<file path="src/rtl/pipe_ctrl_pkg.sv">
// Shared definitions for the pipeline controller and the pipe registers it steers.
// Sequencer states, the zero-register index, and the nop word loaded on flush/bubble.
package pipe_ctrl_pkg;

    typedef enum logic [1:0] {
        StIdle  = 2'd0,
        StRun   = 2'd1,
        StMulti = 2'd2
    } state_e;

    localparam logic [4:0]  REG_ZERO  = 5'd0;
    localparam logic [31:0] NOP_INSTR = 32'h0000_0000;

endpackage

</file>
<file path="src/rtl/hazard_detect.sv">
// Load-use hazard compare: the load in ID/EX writes a register the IF_ID instruction reads.
module hazard_detect
    import pipe_ctrl_pkg::*;
(
    input  logic       idex_memread_i,
    input  logic [4:0] idex_rt_i,
    input  logic [4:0] ifid_rs_i,
    input  logic [4:0] ifid_rt_i,
    output logic       hazard_o
);

    // Loads into the zero register never create a real dependency.
    assign hazard_o = idex_memread_i && (idex_rt_i != REG_ZERO) &&
                      ((idex_rt_i == ifid_rs_i) || (idex_rt_i == ifid_rt_i));

endmodule

</file>
<file path="src/rtl/pipeline_controller.sv">
// Five-stage pipeline sequencer: PC gating, IF_ID stall/flush, ID/EX and EX/MEM bubbles.
// Multi-cycle EX support (MULTI state, down-counter) is built only with PIPE_MULTICYCLE_EN.
module pipeline_controller
    import pipe_ctrl_pkg::*;
#(
    parameter int unsigned MUL_LAT = 4
) (
    input  logic       clk_i,
    input  logic       rst_i,
    input  logic       start_i,
    input  logic [4:0] ifid_rs_i,
    input  logic [4:0] ifid_rt_i,
    input  logic       idex_memread_i,
    input  logic [4:0] idex_rt_i,
    input  logic       ex_multi_i,
    input  logic       branch_taken_i,
    output logic       pc_write_o,
    output logic       if_id_stall_o,
    output logic       if_id_flush_o,
    output logic       id_ex_bubble_o,
    output logic       ex_hold_o,
    output logic       ex_bubble_o,
    output logic       busy_o
);

    state_e state_q, state_d;
    logic   hazard;

    hazard_detect u_hazard_detect (
        .idex_memread_i (idex_memread_i),
        .idex_rt_i      (idex_rt_i),
        .ifid_rs_i      (ifid_rs_i),
        .ifid_rt_i      (ifid_rt_i),
        .hazard_o       (hazard)
    );

    // Normal RUN flow: a load-use stall masks a simultaneous taken branch.
    logic run_pc_write, run_stall, run_flush, run_bubble;

    always_comb begin
        run_pc_write = 1'b1;
        run_stall    = 1'b0;
        run_flush    = 1'b0;
        run_bubble   = 1'b0;
        if (hazard) begin
            run_pc_write = 1'b0;
            run_stall    = 1'b1;
            run_bubble   = 1'b1;
        end else if (branch_taken_i) begin
            run_flush    = 1'b1;
        end
    end

`ifdef PIPE_MULTICYCLE_EN
    localparam logic [3:0] CntInit = 4'(MUL_LAT - 2);

    logic [3:0] cnt_q, cnt_d;

    always_ff @(posedge clk_i or posedge rst_i) begin
        if (rst_i) begin
            state_q <= StIdle;
            cnt_q   <= 4'd0;
        end else begin
            state_q <= state_d;
            cnt_q   <= cnt_d;
        end
    end
`else
    localparam int unsigned unused_mul_lat = MUL_LAT;
    logic unused_ex_multi;
    assign unused_ex_multi = ex_multi_i;

    always_ff @(posedge clk_i or posedge rst_i) begin
        if (rst_i) begin
            state_q <= StIdle;
        end else begin
            state_q <= state_d;
        end
    end
`endif

    always_comb begin
        state_d        = state_q;
`ifdef PIPE_MULTICYCLE_EN
        cnt_d          = cnt_q;
`endif
        pc_write_o     = 1'b0;
        if_id_stall_o  = 1'b0;
        if_id_flush_o  = 1'b0;
        id_ex_bubble_o = 1'b0;
        ex_hold_o      = 1'b0;
        ex_bubble_o    = 1'b0;
        busy_o         = 1'b0;
        unique case (state_q)
            StIdle: begin
                if_id_stall_o  = 1'b1;
                id_ex_bubble_o = 1'b1;
                if (start_i) begin
                    state_d = StRun;
                end
            end
            StRun: begin
                pc_write_o     = run_pc_write;
                if_id_stall_o  = run_stall;
                if_id_flush_o  = run_flush;
                id_ex_bubble_o = run_bubble;
`ifdef PIPE_MULTICYCLE_EN
                if (ex_multi_i) begin
                    pc_write_o     = 1'b0;
                    if_id_stall_o  = 1'b1;
                    if_id_flush_o  = 1'b0;
                    id_ex_bubble_o = 1'b0;
                    ex_hold_o      = 1'b1;
                    ex_bubble_o    = 1'b1;
                    cnt_d          = CntInit;
                    state_d        = StMulti;
                end
`endif
            end
`ifdef PIPE_MULTICYCLE_EN
            StMulti: begin
                busy_o = 1'b1;
                if (cnt_q != 4'd0) begin
                    if_id_stall_o = 1'b1;
                    ex_hold_o     = 1'b1;
                    ex_bubble_o   = 1'b1;
                    cnt_d         = cnt_q - 4'd1;
                end else begin
                    // Op leaves EX this cycle; ID-stage hazards resolve as in RUN.
                    pc_write_o     = run_pc_write;
                    if_id_stall_o  = run_stall;
                    if_id_flush_o  = run_flush;
                    id_ex_bubble_o = run_bubble;
                    state_d        = StRun;
                end
            end
`endif
            default: begin
                state_d = StIdle;
            end
        endcase
    end

endmodule

</file>
<file path="config.mk">
export PLATFORM = ihp-sg13g2
export DESIGN_NAME = pipeline_controller
export DESIGN_NICKNAME = d
export VERILOG_FILES = /design/src/rtl/pipe_ctrl_pkg.sv /design/src/rtl/hazard_detect.sv /design/src/rtl/pipeline_controller.sv
export SDC_FILE = /design/constraint.sdc
export NUM_CORES = 1
export LEC_CHECK = 0
export BUFFER_PORTS_ARGS = -buffer_cell sg13g2_buf_2
export CAP_MARGIN = 20
export CORE_AREA = 24 24 87 90
export CTS_CLUSTER_SIZE = 4
export DETAILED_ROUTE_END_ITERATION = 6
export DIE_AREA = 0 0 111 114
export HOLD_SLACK_MARGIN = 0.1
export MAX_ROUTING_LAYER = Metal4
export PLACE_DENSITY_LB_ADDON = 0.08
export SETUP_SLACK_MARGIN = 0.4
export SLEW_MARGIN = 25
export SYNTH_ARGS = -nofsm -noshare
export SYNTH_HDL_FRONTEND = slang
export SYNTH_HIERARCHICAL = 1
export SYNTH_SLANG_ARGS = --single-unit
</file>
<file path="constraint.sdc">
create_clock -name clk_i -period 0.8 [get_ports clk_i]
set_input_delay 0 -clock clk_i [delete_from_list [all_inputs] [get_ports clk_i]]
set_output_delay 0 -clock clk_i [all_outputs]
set_load 0.02 [all_outputs]
</file>
==> out/results.tsv, run 1 <==
metric	value	unit
run_status	finished, final reports clean	
rsz0062_at_grt	true	
synth_top_area_share	24.4	%
synth.yosys.warnings	4	
io_pins	28	
power.sequential.total	0.0609	mW
route.vias.total	234	
layout-drive-gt1-share	58.5	%
drc	0	
power.combinational.total	0.144	mW
cts_hold_buf	0	
synthesis.area	357	µm²
route.final.wire_length	1450	µm
fin_ws	0.0705	ns
drt.antenna.violating_nets	0	
final-max-slew-violation-count	0	
top_power_group	combinational cells	
core_area	3800	µm²
largest_register_ff_count	1	
buffer_ports.inserted	23	
area.sequential	49.0	µm²
p_int	0.155	mW
num_tap_cells	0	
min-delay-path-class	input pin to flop	
grt_start_max_net_pins	4	
globalplace.congestion	0.630	
synth_top_cells_by_area	sg13g2_xor2_1 (24%), sg13g2_xnor2_1 (16%), sg13g2_dfrbpq_1 (14%)	
worstPathRequired	0.80	ns
antenna_found_initial	0	
period_share	91.2	%
synth_cell_type_count	14	
drv_fanout	0	
worst_pin_slew	0.111	ns
finClkSkew	0	ns
global_route.overflow_total	0	
track_usage	2.24	%
route.detailed.wl_per_inst	27.4	µm
power_per_cell_area	256	nW/µm²
power.ir.vdd_worst	1.80	mV
ys_ff_latch	1	
power.leakage	193	nW
placement_rows	16	
clkSlewWorstSetupHoldPaths	0	ns
worstSetupEndpointType	output port	
num-nets-final	76	
synth.yosys.seq_area_share	13.7	%
comb_power_share	70.2	%
timing.final.hold_violations	0	
timing.max_slew.rel_slack	95.6	%
floorplan.die.width	111	µm
proportion_of_power_drawn_by_flip_flops_and_latches	29.7	%
antenna_cells_inserted	0	
fillCellCount	285	
net-switching-power	0.0493	mW
multi_input_area	269	µm²
setup_tns	0	ns
critPathKind	input pin to output port	
areaGrowthSynthToFinish	123	%
path_max_fanout	3	
vias_per_cell	4.42	
place_worst_setup_slack	0.0232	ns
achievable-frequency	1370	MHz
p_sw_share	24.1	%
via_count_of_the_first_global_routing_pass	289	
floorplan.die.height	114	µm
first_drt_iteration_drcs	4	
average_size_of_a_mapped_cell	12.8	µm²
largest_registers	state_q (1)	
yosys.area.top_type	sg13g2_xor2_1	
firstDrtPassIters	2	
initial_standard_cell_utilization_of_the_core	9.40	%
worst-endpoint-arrival	0.73	ns
biggest_register	state_q	
global_route_wire_length_before_repair	2200	µm
worstSkewPairLatency	0	ns
setup_viol	0	
maxCapViolations	0	
hpwlAfterDp	1330	µm
die-area	12700	µm²
startpoint_type	input pin	
syn-instance-count	28	
final_period_minus_worst_setup_slack	0.730	ns
==> path summary, 6_finish.rpt <==
kind / startpoint / to / slack, ns / cells after the start
worst max register to register: state_q[0] / state_q[0] / 0.40 / 1
worst max-delay path: idex_rt_i[4] / if_id_flush_o / 0.07 / 7
worst min register to register: state_q[0] / state_q[0] / 0.30 / 1
min in group asynchronous: rst_i / state_q[0] / 0.20 / 2
max in group asynchronous: rst_i / state_q[0] / 0.58 / 2
worst min-delay path: start_i / state_q[0] / 0.18 / 2
==> metal layers <==
layer   vias to the layer above  global-route usage (%)  wire length (µm)
Metal1                      136                       -                 -
Metal2                       98                    4.09               782
Metal3                        0                    2.53               672
Metal4                        0                       0                 0
Metal5                        -                       -                 0
==> cell usage after synthesis <==
library cell / number
sg13g2_dfrbpq_1: 1
sg13g2_o21ai_1: 1
sg13g2_inv_1: 2
sg13g2_tielo: 1
sg13g2_or4_1: 1
sg13g2_xnor2_1: 4
sg13g2_xor2_1: 6
sg13g2_nand3_1: 2
sg13g2_and2_1: 1
sg13g2_a21oi_1: 1
sg13g2_nor3_2: 2
sg13g2_buf_1: 4
sg13g2_nor2b_2: 1
sg13g2_or2_2: 1
==> area by class of cell <==
cell class              count  share of cell area [%]
inverters                   2                    2.95
multi-input cells          20                    33.6
flip-flops and latches      1                    6.14
tie cells                   3                    2.73
repair buffers             27                    54.5
==> stage by stage <==
step	cell area [µm²]	util (%)	hold slack, ns	std cells	total power, mW
after floorplan	396	-	0.0918	30	0.114
after global placement	559	14.7	0.179	49	0.159
after detailed placement	559	14.7	0.179	49	0.157
after CTS	704	18.5	0.179	50	0.188
after global routing	798	21.0	0.184	53	0.217
final	798	21.0	0.178	53	0.205
==> layout by cell type (no fill, tap or decap) <==
cell	count
sg13g2_or2_2	1
sg13g2_buf_1	3
sg13g2_dfrbpq_1	1
sg13g2_buf_16	3
sg13g2_nor3_2	2
sg13g2_buf_2	15
sg13g2_buf_8	6
sg13g2_o21ai_1	1
sg13g2_or4_1	1
sg13g2_inv_1	1
sg13g2_tielo	3
sg13g2_inv_8	1
sg13g2_a21oi_2	1
sg13g2_nand3_1	2
sg13g2_xnor2_1	4
sg13g2_xor2_1	6
sg13g2_and2_2	1
sg13g2_nor2b_2	1
==> critical path: stages <==
cell	delay (ns)
sg13g2_buf_16	0.06
sg13g2_or4_1	0.21
sg13g2_o21ai_1	0.12
sg13g2_a21oi_2	0.05
sg13g2_nor2b_2	0.09
sg13g2_and2_2	0.13
sg13g2_buf_8	0.07
==> power by group through the flow <==
| stage | clock network (mW) | registers (mW) | logic [mW] |
|---|---|---|---|
| floorplan | 0 | 0.0609 | 0.0531 |
| global placement | 0 | 0.0609 | 0.0978 |
| detailed placement | 0 | 0.0609 | 0.0959 |
| CTS | 0 | 0.0609 | 0.127 |
| global route | 0 | 0.0608 | 0.156 |
==> timing repair <==
| item | 4_1_cts | 5_1_grt |
|---|---|---|
| resized for setup | 10 | 4 |
| setup buffers | 1 | 3 |
| setup endpoints to repair | 5 | 5 |
| pin swaps | 7 | 6 |
==> logic make-up (layout without fill, tap and decap cells) <==
kind of cell	Yosys count	count (layout)	share of synthesized area (%)
xor+xnor	10	10	40.6
compound gates	2	2	5.08
simple gates	8	8	27.4
other cells	1	3	2.03
flops	1	1	13.7
buf+inv	6	29	11.2
(Power assumes the default switching activity.)
==> run 2, diff against run 1 <==
--- a/config.mk
+++ b/config.mk
@@ -8,6 +8,7 @@
 export BUFFER_PORTS_ARGS = -buffer_cell sg13g2_buf_2
 export CAP_MARGIN = 20
 export CORE_AREA = 24 24 87 90
+export CTS_CLUSTER_DIAMETER = 150
 export CTS_CLUSTER_SIZE = 4
 export DETAILED_ROUTE_END_ITERATION = 6
 export DIE_AREA = 0 0 111 114
@@ -15,7 +16,6 @@
 export MAX_ROUTING_LAYER = Metal4
 export PLACE_DENSITY_LB_ADDON = 0.08
 export SETUP_SLACK_MARGIN = 0.4
-export SLEW_MARGIN = 25
 export SYNTH_ARGS = -nofsm -noshare
 export SYNTH_HDL_FRONTEND = slang
 export SYNTH_HIERARCHICAL = 1
==> constraint.sdc (replaced) <==
create_clock -name clk_i -period 0.9 [get_ports clk_i]
set_input_delay 0 -clock clk_i [delete_from_list [all_inputs] [get_ports clk_i]]
set_output_delay 0 -clock clk_i [all_outputs]
set_load 0.02 [all_outputs]
==> out/results.tsv, run 2 (synthesis gave the netlist of run 1 again) <==
metric	value	unit	change
net-switching-power	0.0434	mW	-12%
placed_cell_area	559	µm²	unchanged
track_usage	2.14	%	-0.10 points
critPathKind	input pin to output port		
power.combinational.total	0.125	mW	-13%
fillCellCount	287		+0.70%
power.leakage	194	nW	+0.58%
maxCapViolations	0		unchanged
worstPathRequired	0.90	ns	+0.10 ns
vias_per_cell	4.47		+1.3%
global_route.overflow_total	0		unchanged
finClkSkew	0	ns	unchanged
largest_registers	state_q (1)		
p_sw_share	24.1	%	about the same
startpoint_type	input pin		
worst-endpoint-arrival	0.72	ns	about the same
timing.max_slew.rel_slack	96.1	%	+0.48 points
worst-r2r-setup-slack	0.49	ns	+0.09 ns
worstSetupEndpointType	output port		
antenna_cells_inserted	0		unchanged
io_pins	28		unchanged
area.sequential	49.0	µm²	unchanged
achievable-frequency	1390	MHz	
route.final.wire_length	1420	µm	-2.3%
floorplan.die.width	111	µm	unchanged
final-max-slew-violation-count	0		unchanged
timing.critical_path.cells	buf_16 > or4_1 > o21ai_1 > a21oi_2 > nor2b_2 > and2_2 > buf_8		
min_path_cells	2		unchanged
final_period_minus_worst_setup_slack	0.719	ns	
buffer_ports.inserted	23		unchanged
placement_rows	16		unchanged
metal3WireLength	654	µm	-2.7%
dp.cells	49		unchanged
worst_pin_slew	0.0986	ns	-0.0120 ns
antenna_found_initial	0		unchanged
regToRegStartpoint	state_q[0]		
die-area	12700	µm²	unchanged
core_area	3800	µm²	unchanged
top_power_group	combinational cells		
reg2reg_to	state_q[0]		
via_count_of_the_first_global_routing_pass	267		-7.6%
layout_commonest_cell	sg13g2_buf_2		
grt_start_max_net_pins	4		unchanged
globalRoutemetal3Util	2.33	%	-0.20 points
timing.final.hold_violations	0		unchanged
run_status	finished, final reports clean		
period_share	79.9	%	
stdcell_area	784	µm²	-1.8%
multi_input_area	269	µm²	unchanged
gr-usage-metal2	4.01	%	-0.077 points
num-nets-final	74		-2.6%
grt.metal4_usage	0	%	unchanged
layoutNonFillerInstCount	51		-3.8%
floorplan.die.height	114	µm	unchanged
r2r.worst_path.cells	1		unchanged
power.sequential.total	0.0541	mW	-11%
hp-start	start_i		
num_tap_cells	0		unchanged
power.ir.vdd_worst	1.71	mV	-4.6%
largest_register_ff_count	1		unchanged
globalplace.congestion	0.629		-0.17%
clkSlewWorstSetupHoldPaths	0	ns	unchanged
route.detailed.wl_per_inst	27.8	µm	+1.5%
route.vias.total	228		-2.6%
areaGrowthSynthToFinish	119	%	
final_core_utilization	20.6	%	-0.38 points
setup_viol	0		unchanged
path_max_fanout	3		unchanged
critical-path-slowest-cell	sg13g2_or4_1		
global_route_wire_length_before_repair	2070	µm	-5.9%
power_per_cell_area	229	nW/µm²	-11%
first_drt_iteration_drcs	3		-1
rsz0062_at_grt	true		
drt.antenna.violating_nets	0		unchanged
worstSkewPairLatency	0	ns	unchanged
p_int	0.136	mW	-12%
comb_power_share	69.8	%	-0.4 points
setup_tns	0	ns	unchanged
biggest_register	state_q		
layout_common_cells	sg13g2_buf_2 (15), sg13g2_buf_8 (6), sg13g2_xor2_1 (6)		
layout-drive-gt1-share	60.8	%	+2.3 points
critical_path.max_stage_delay	0.20	ns	about the same
min_to	state_q[0]		
min-delay-path-class	input pin to flop		
wl_metal4	0	µm	unchanged
grt_most_used_layer	Metal2		
drc	0		unchanged
wl_metal2	766	µm	-2.0%
initial_standard_cell_utilization_of_the_core	9.40	%	unchanged
proportion_of_power_drawn_by_flip_flops_and_latches	30.1	%	+0.4 points
firstDrtPassIters	2		unchanged
drv_fanout	0		unchanged
run 2: changes by cell type in the layout (fill, tap and decap cells not counted), sizes merged:
| cell | delta |
|---|---|
| buf | -2 |
run 2: timing repair:
| action | CTS | global route |
|---|---|---|
| setup buffers | 2 | 0 |
| pin swaps | 8 | 1 |
| gates resized for setup | 14 | 0 |
| endpoints found under the setup margin | 4 | 4 |
| hold buffers | 0 | 0 |
run 2: how the worst max path moves through the flow:
stage,startpoint,endpoint,slack [ns],cells past startpoint
2_1_floorplan,idex_rt_i[3],if_id_flush_o,0.26,5
3_3_place_gp,idex_rt_i[3],if_id_flush_o,0.11,7
3_5_place_dp,idex_rt_i[3],if_id_flush_o,0.12,7
4_1_cts,idex_rt_i[1],if_id_flush_o,0.17,7
5_1_grt,idex_rt_i[1],if_id_stall_o,0.10,9
6_report,idex_rt_i[1],if_id_flush_o,0.18,7
run 2: power groups by stage:
| stage | Combinational [mW] | Sequential, mW | Clock (mW) |
|---|---|---|---|
| 2_1_floorplan | 0.0472 | 0.0541 | 0 |
| 3_3_place_gp | 0.0868 | 0.0541 | 0 |
| 3_5_place_dp | 0.0852 | 0.0541 | 0 |
| 4_1_cts | 0.126 | 0.0541 | 0 |
| 5_1_grt | 0.135 | 0.0541 | 0 |
run 2: through the flow:
step / setup slack [ns] / total power [mW] / hold slack [ns]
after floorplan: 0.264 / 0.101 / 0.0918
after global placement: 0.113 / 0.141 / 0.174
after detailed placement: 0.123 / 0.139 / 0.176
after CTS: 0.169 / 0.181 / 0.176
after global routing: 0.104 / 0.189 / 0.183
final: 0.181 / 0.180 / 0.175
run 2: layout make-up:
class                           count  share of cell area [%]
Timing Repair Buffer               25                    53.7
Multi-Input combinational cell     20                    34.3
Sequential cell                     1                    6.25
Inverter                            2                    3.01
Tie cell                            3                    2.78
run 2: worst max-delay path, delay by kind of cell:
family                 cells  cell delay [ns]
AOI/OAI and AO/OA          2             0.17
and+or+nand+nor            3             0.42
buffers and inverters      2             0.13
run 2: routing by layer:
layer	part of all wire, %	vias up
Metal3	46	0
Metal5	0	-
Metal4	0	0
Metal1	-	130
Metal2	54	98
==> run 3, diff against run 2 <==
--- a/config.mk
+++ b/config.mk
@@ -5,6 +5,7 @@
 export SDC_FILE = /design/constraint.sdc
 export NUM_CORES = 1
 export LEC_CHECK = 0
+export ABC_AREA = 1
 export BUFFER_PORTS_ARGS = -buffer_cell sg13g2_buf_2
 export CAP_MARGIN = 20
 export CORE_AREA = 24 24 87 90
==> constraint.sdc (replaced) <==
create_clock -name clk_i -period 0.8 [get_ports clk_i]
set_input_delay 0 -clock clk_i [delete_from_list [all_inputs] [get_ports clk_i]]
set_output_delay 0 -clock clk_i [all_outputs]
set_load 0.02 [all_outputs]
==> out/results.tsv, run 3 <==
metric	value	unit	change
route.vias.total	258		+13%
track_usage	2.21	%	+0.069 points
power.leakage	191	nW	-1.4%
yosys.area.top_type	sg13g2_xnor2_1		
compound_gate_portion_of_the_synthesized_area	2.11	%	-3.0 points
die-area	12700	µm²	unchanged
floorplan.die.height	114	µm	unchanged
timing.max_slew.rel_slack	95.5	%	-0.53 points
buffer_ports.inserted	23		unchanged
drt.antenna.violating_nets	0		unchanged
worstSkewPairLatency	0	ns	unchanged
areaGrowthSynthToFinish	84.8	%	
core_area	3800	µm²	unchanged
maxCapViolations	0		unchanged
drc	0		unchanged
timing.critical_path.max_delay_family	simple AND/OR/NAND/NOR gates		
critical-path-slowest-cell	sg13g2_buf_8		
worstSetupEndpointType	output port		
setup_tns	0	ns	unchanged
synth.yosys.warnings	4		unchanged
grt_start_max_net_pins	5		+1
run_status	finished, final reports clean		
route.final.wire_length	1500	µm	+5.8%
crit_path_frequent_cell	sg13g2_nor2b_2		
power_per_cell_area	261	nW/µm²	+14%
finClkSkew	0	ns	unchanged
average_size_of_a_mapped_cell	10.0	µm²	-22%
timing.critical_path.from	ifid_rt_i[4]		
power.combinational.total	0.146	mW	+17%
placement_rows	16		unchanged
layout_commonest_cell	sg13g2_buf_2		
power.sequential.total	0.0609	mW	+13%
vias_per_cell	3.97		-11%
worst_pin_slew	0.112	ns	+0.0133 ns
num_tap_cells	0		unchanged
largest_registers	state_q (1)		
critPathKind	input pin to output port		
syn-instance-count	43		+54%
num-nets-final	88		+19%
synthesis.area	430	µm²	+20%
hp-start	start_i		
antenna_found_initial	0		unchanged
biggest_register	state_q		
ys_ff_latch	1		unchanged
drv_fanout	0		unchanged
first_drt_iteration_drcs	13		+10
synth.most_common_cell	sg13g2_nor2_1		
netlist_top_cells_count	sg13g2_nor2_1 (7), sg13g2_inv_1 (5), sg13g2_xnor2_1 (5), sg13g2_buf_1 (4)		
path_max_fanout	4		+1
globalplace.congestion	0.584		-7.1%
floorplan.die.width	111	µm	unchanged
critical_path.max_stage_delay	0.09	ns	-0.11 ns
route.detailed.wl_per_inst	23.1	µm	-17%
clkSlewWorstSetupHoldPaths	0	ns	unchanged
dominant_combinational_cell_family_by_area_after_synthesis	simple AND/OR/NAND/NOR gates		
worst-endpoint-arrival	0.65	ns	-0.07 ns
initial_standard_cell_utilization_of_the_core	11.3	%	+1.9 points
worstPathRequired	0.80	ns	-0.10 ns
synth_simple_gate_area_share	43.9	%	+16 points
critical_path_buf_inv_count	4		+2
rsz0062_at_grt	true		
regToRegStartpoint	state_q[0]		
min-delay-path-class	input pin to flop		
p_int	0.156	mW	+14%
power.ir.vdd_worst	3.17	mV	+85%
timing.critical_path.cells	buf_2 > inv_2 > nand2_1 > nand2_2 > nor2_1 > nor2b_2 > nor2_2 > nor2b_2 > inv_4 > nand2_2 > nor2b_2 > buf_8		
achievable-frequency	1540	MHz	
hpwlAfterDp	1400	µm	
net-switching-power	0.0511	mW	+18%
final_period_minus_worst_setup_slack	0.650	ns	
synth_cell_type_count	17		+3
layout_common_cells	sg13g2_buf_2 (16), sg13g2_nor2_1 (6), sg13g2_buf_8 (5), sg13g2_xnor2_1 (5), sg13g2_nor2b_2 (4)		
firstDrtPassIters	2		unchanged
global_route.overflow_total	0		unchanged
synth.yosys.seq_area_share	11.4	%	-2.3 points
synth_xor_area_share	23.6	%	-17 points
startpoint_type	input pin		
antenna_cells_inserted	0		unchanged
layout-drive-gt1-share	52.3	%	-8.5 points
fillCellCount	289		+0.70%
global_route_wire_length_before_repair	2090	µm	+1.1%
top_power_group	combinational cells		
io_pins	28		unchanged
setup_viol	0		unchanged
period_share	81.3	%	
proportion_of_power_drawn_by_flip_flops_and_latches	29.4	%	-0.7 points
synth_top_cells_by_area	sg13g2_xnor2_1 (17%), sg13g2_nor2_1 (12%), sg13g2_dfrbpq_1 (11%)		
cts_hold_buf	0		unchanged
largest_register_ff_count	1		unchanged
muxShareOfSynthArea	0	%	unchanged
synth_top_area_share	16.9	%	-7.5 points
totalPowerFinal	0.207	mW	+15%
comb_power_share	70.5	%	+0.7 points
timing.final.hold_violations	0		unchanged
via_count_of_the_first_global_routing_pass	325		+22%
p_sw_share	24.7	%	+0.54 points
final-max-slew-violation-count	0		unchanged
dominantRegCellSynth	sg13g2_dfrbpq_1		
## run 3: cell types whose count changed after synthesis, sizes merged
cell | before | now
nand2 | 0 | 5
nand2b | 0 | 3
xor2 | 6 | 2
nor2 | 0 | 7
inv | 2 | 7
nor2b | 1 | 4
o21ai | 1 | 0
or4 | 1 | 0
xnor2 | 4 | 5
or2 | 1 | 0
nor3 | 2 | 1
and2 | 1 | 0
## run 3: cell type report
cell class / instances / area (µm²) / share of cell area (%)
inverters: 7 / 49.0 / 6.16
tie cells: 3 / 21.8 / 2.74
multi-input cells: 30 / 314 / 39.5
repair buffers: 24 / 361 / 45.4
flip-flops and latches: 1 / 49.0 / 6.16
## run 3: per-layer routing
metal | GRT usage [%] | wire length, µm
Metal5 | - | 0
Metal4 | 0 | 0
Metal2 | 4.13 | 921
Metal3 | 2.42 | 580
## run 3: cells by family (layout without fill, tap and decap cells)
kind of cell | Yosys count | after routing
buf+inv | 11 | 31
flops | 1 | 1
simple gates | 22 | 22
other cells | 1 | 3
compound gates | 1 | 1
xor+xnor | 7 | 7
## run 3: path summary, 6_finish.rpt
path                                 endpoint  slack, ns  cells past startpoint
min in group asynchronous          state_q[0]       0.20                      2
max in group asynchronous          state_q[0]       0.58                      2
worst max register to register     state_q[0]       0.43                      2
worst max-delay path            if_id_flush_o       0.15                     12
worst min-delay path               state_q[0]       0.16                      2
worst min register to register     state_q[0]       0.29                      2
## run 3: power by group through the flow
stage | clock network (mW) | registers, mW | logic (mW)
5_1_grt | 0 | 0.0608 | 0.161
4_1_cts | 0 | 0.0609 | 0.136
3_5_place_dp | 0 | 0.0609 | 0.107
3_3_place_gp | 0 | 0.0609 | 0.107
2_1_floorplan | 0 | 0.0609 | 0.0624
## run 3: what timing repair did
item | 4_1_cts | 5_1_grt
resized for setup | 11 | 3
endpoints found under the setup margin | 4 | 5
setup buffers | 0 | 1
pin swaps | 5 | 5
## run 3: per-stage QoR
stage / hold slack, ns / instances / setup slack (ns) / instance area [µm²] / util (%)
5_1_grt: 0.172 / 65 / 0.0644 / 795 / 20.9
3_5_place_dp: 0.161 / 64 / 0.0578 / 626 / 16.5
6_report: 0.160 / 65 / 0.150 / 795 / 20.9
4_1_cts: 0.161 / 64 / 0.131 / 737 / 19.4
3_3_place_gp: 0.161 / 64 / 0.0540 / 626 / 16.5
2_1_floorplan: 0.0860 / 45 / 0.204 / 463 / -
## run 3: worst register-to-register path: cells and delay by family, from the launching register on
family	cells	stage delay [ns]
flip-flops	1	0.17
buffers and inverters	1	0.04
AND/OR/NAND/NOR	1	0.04
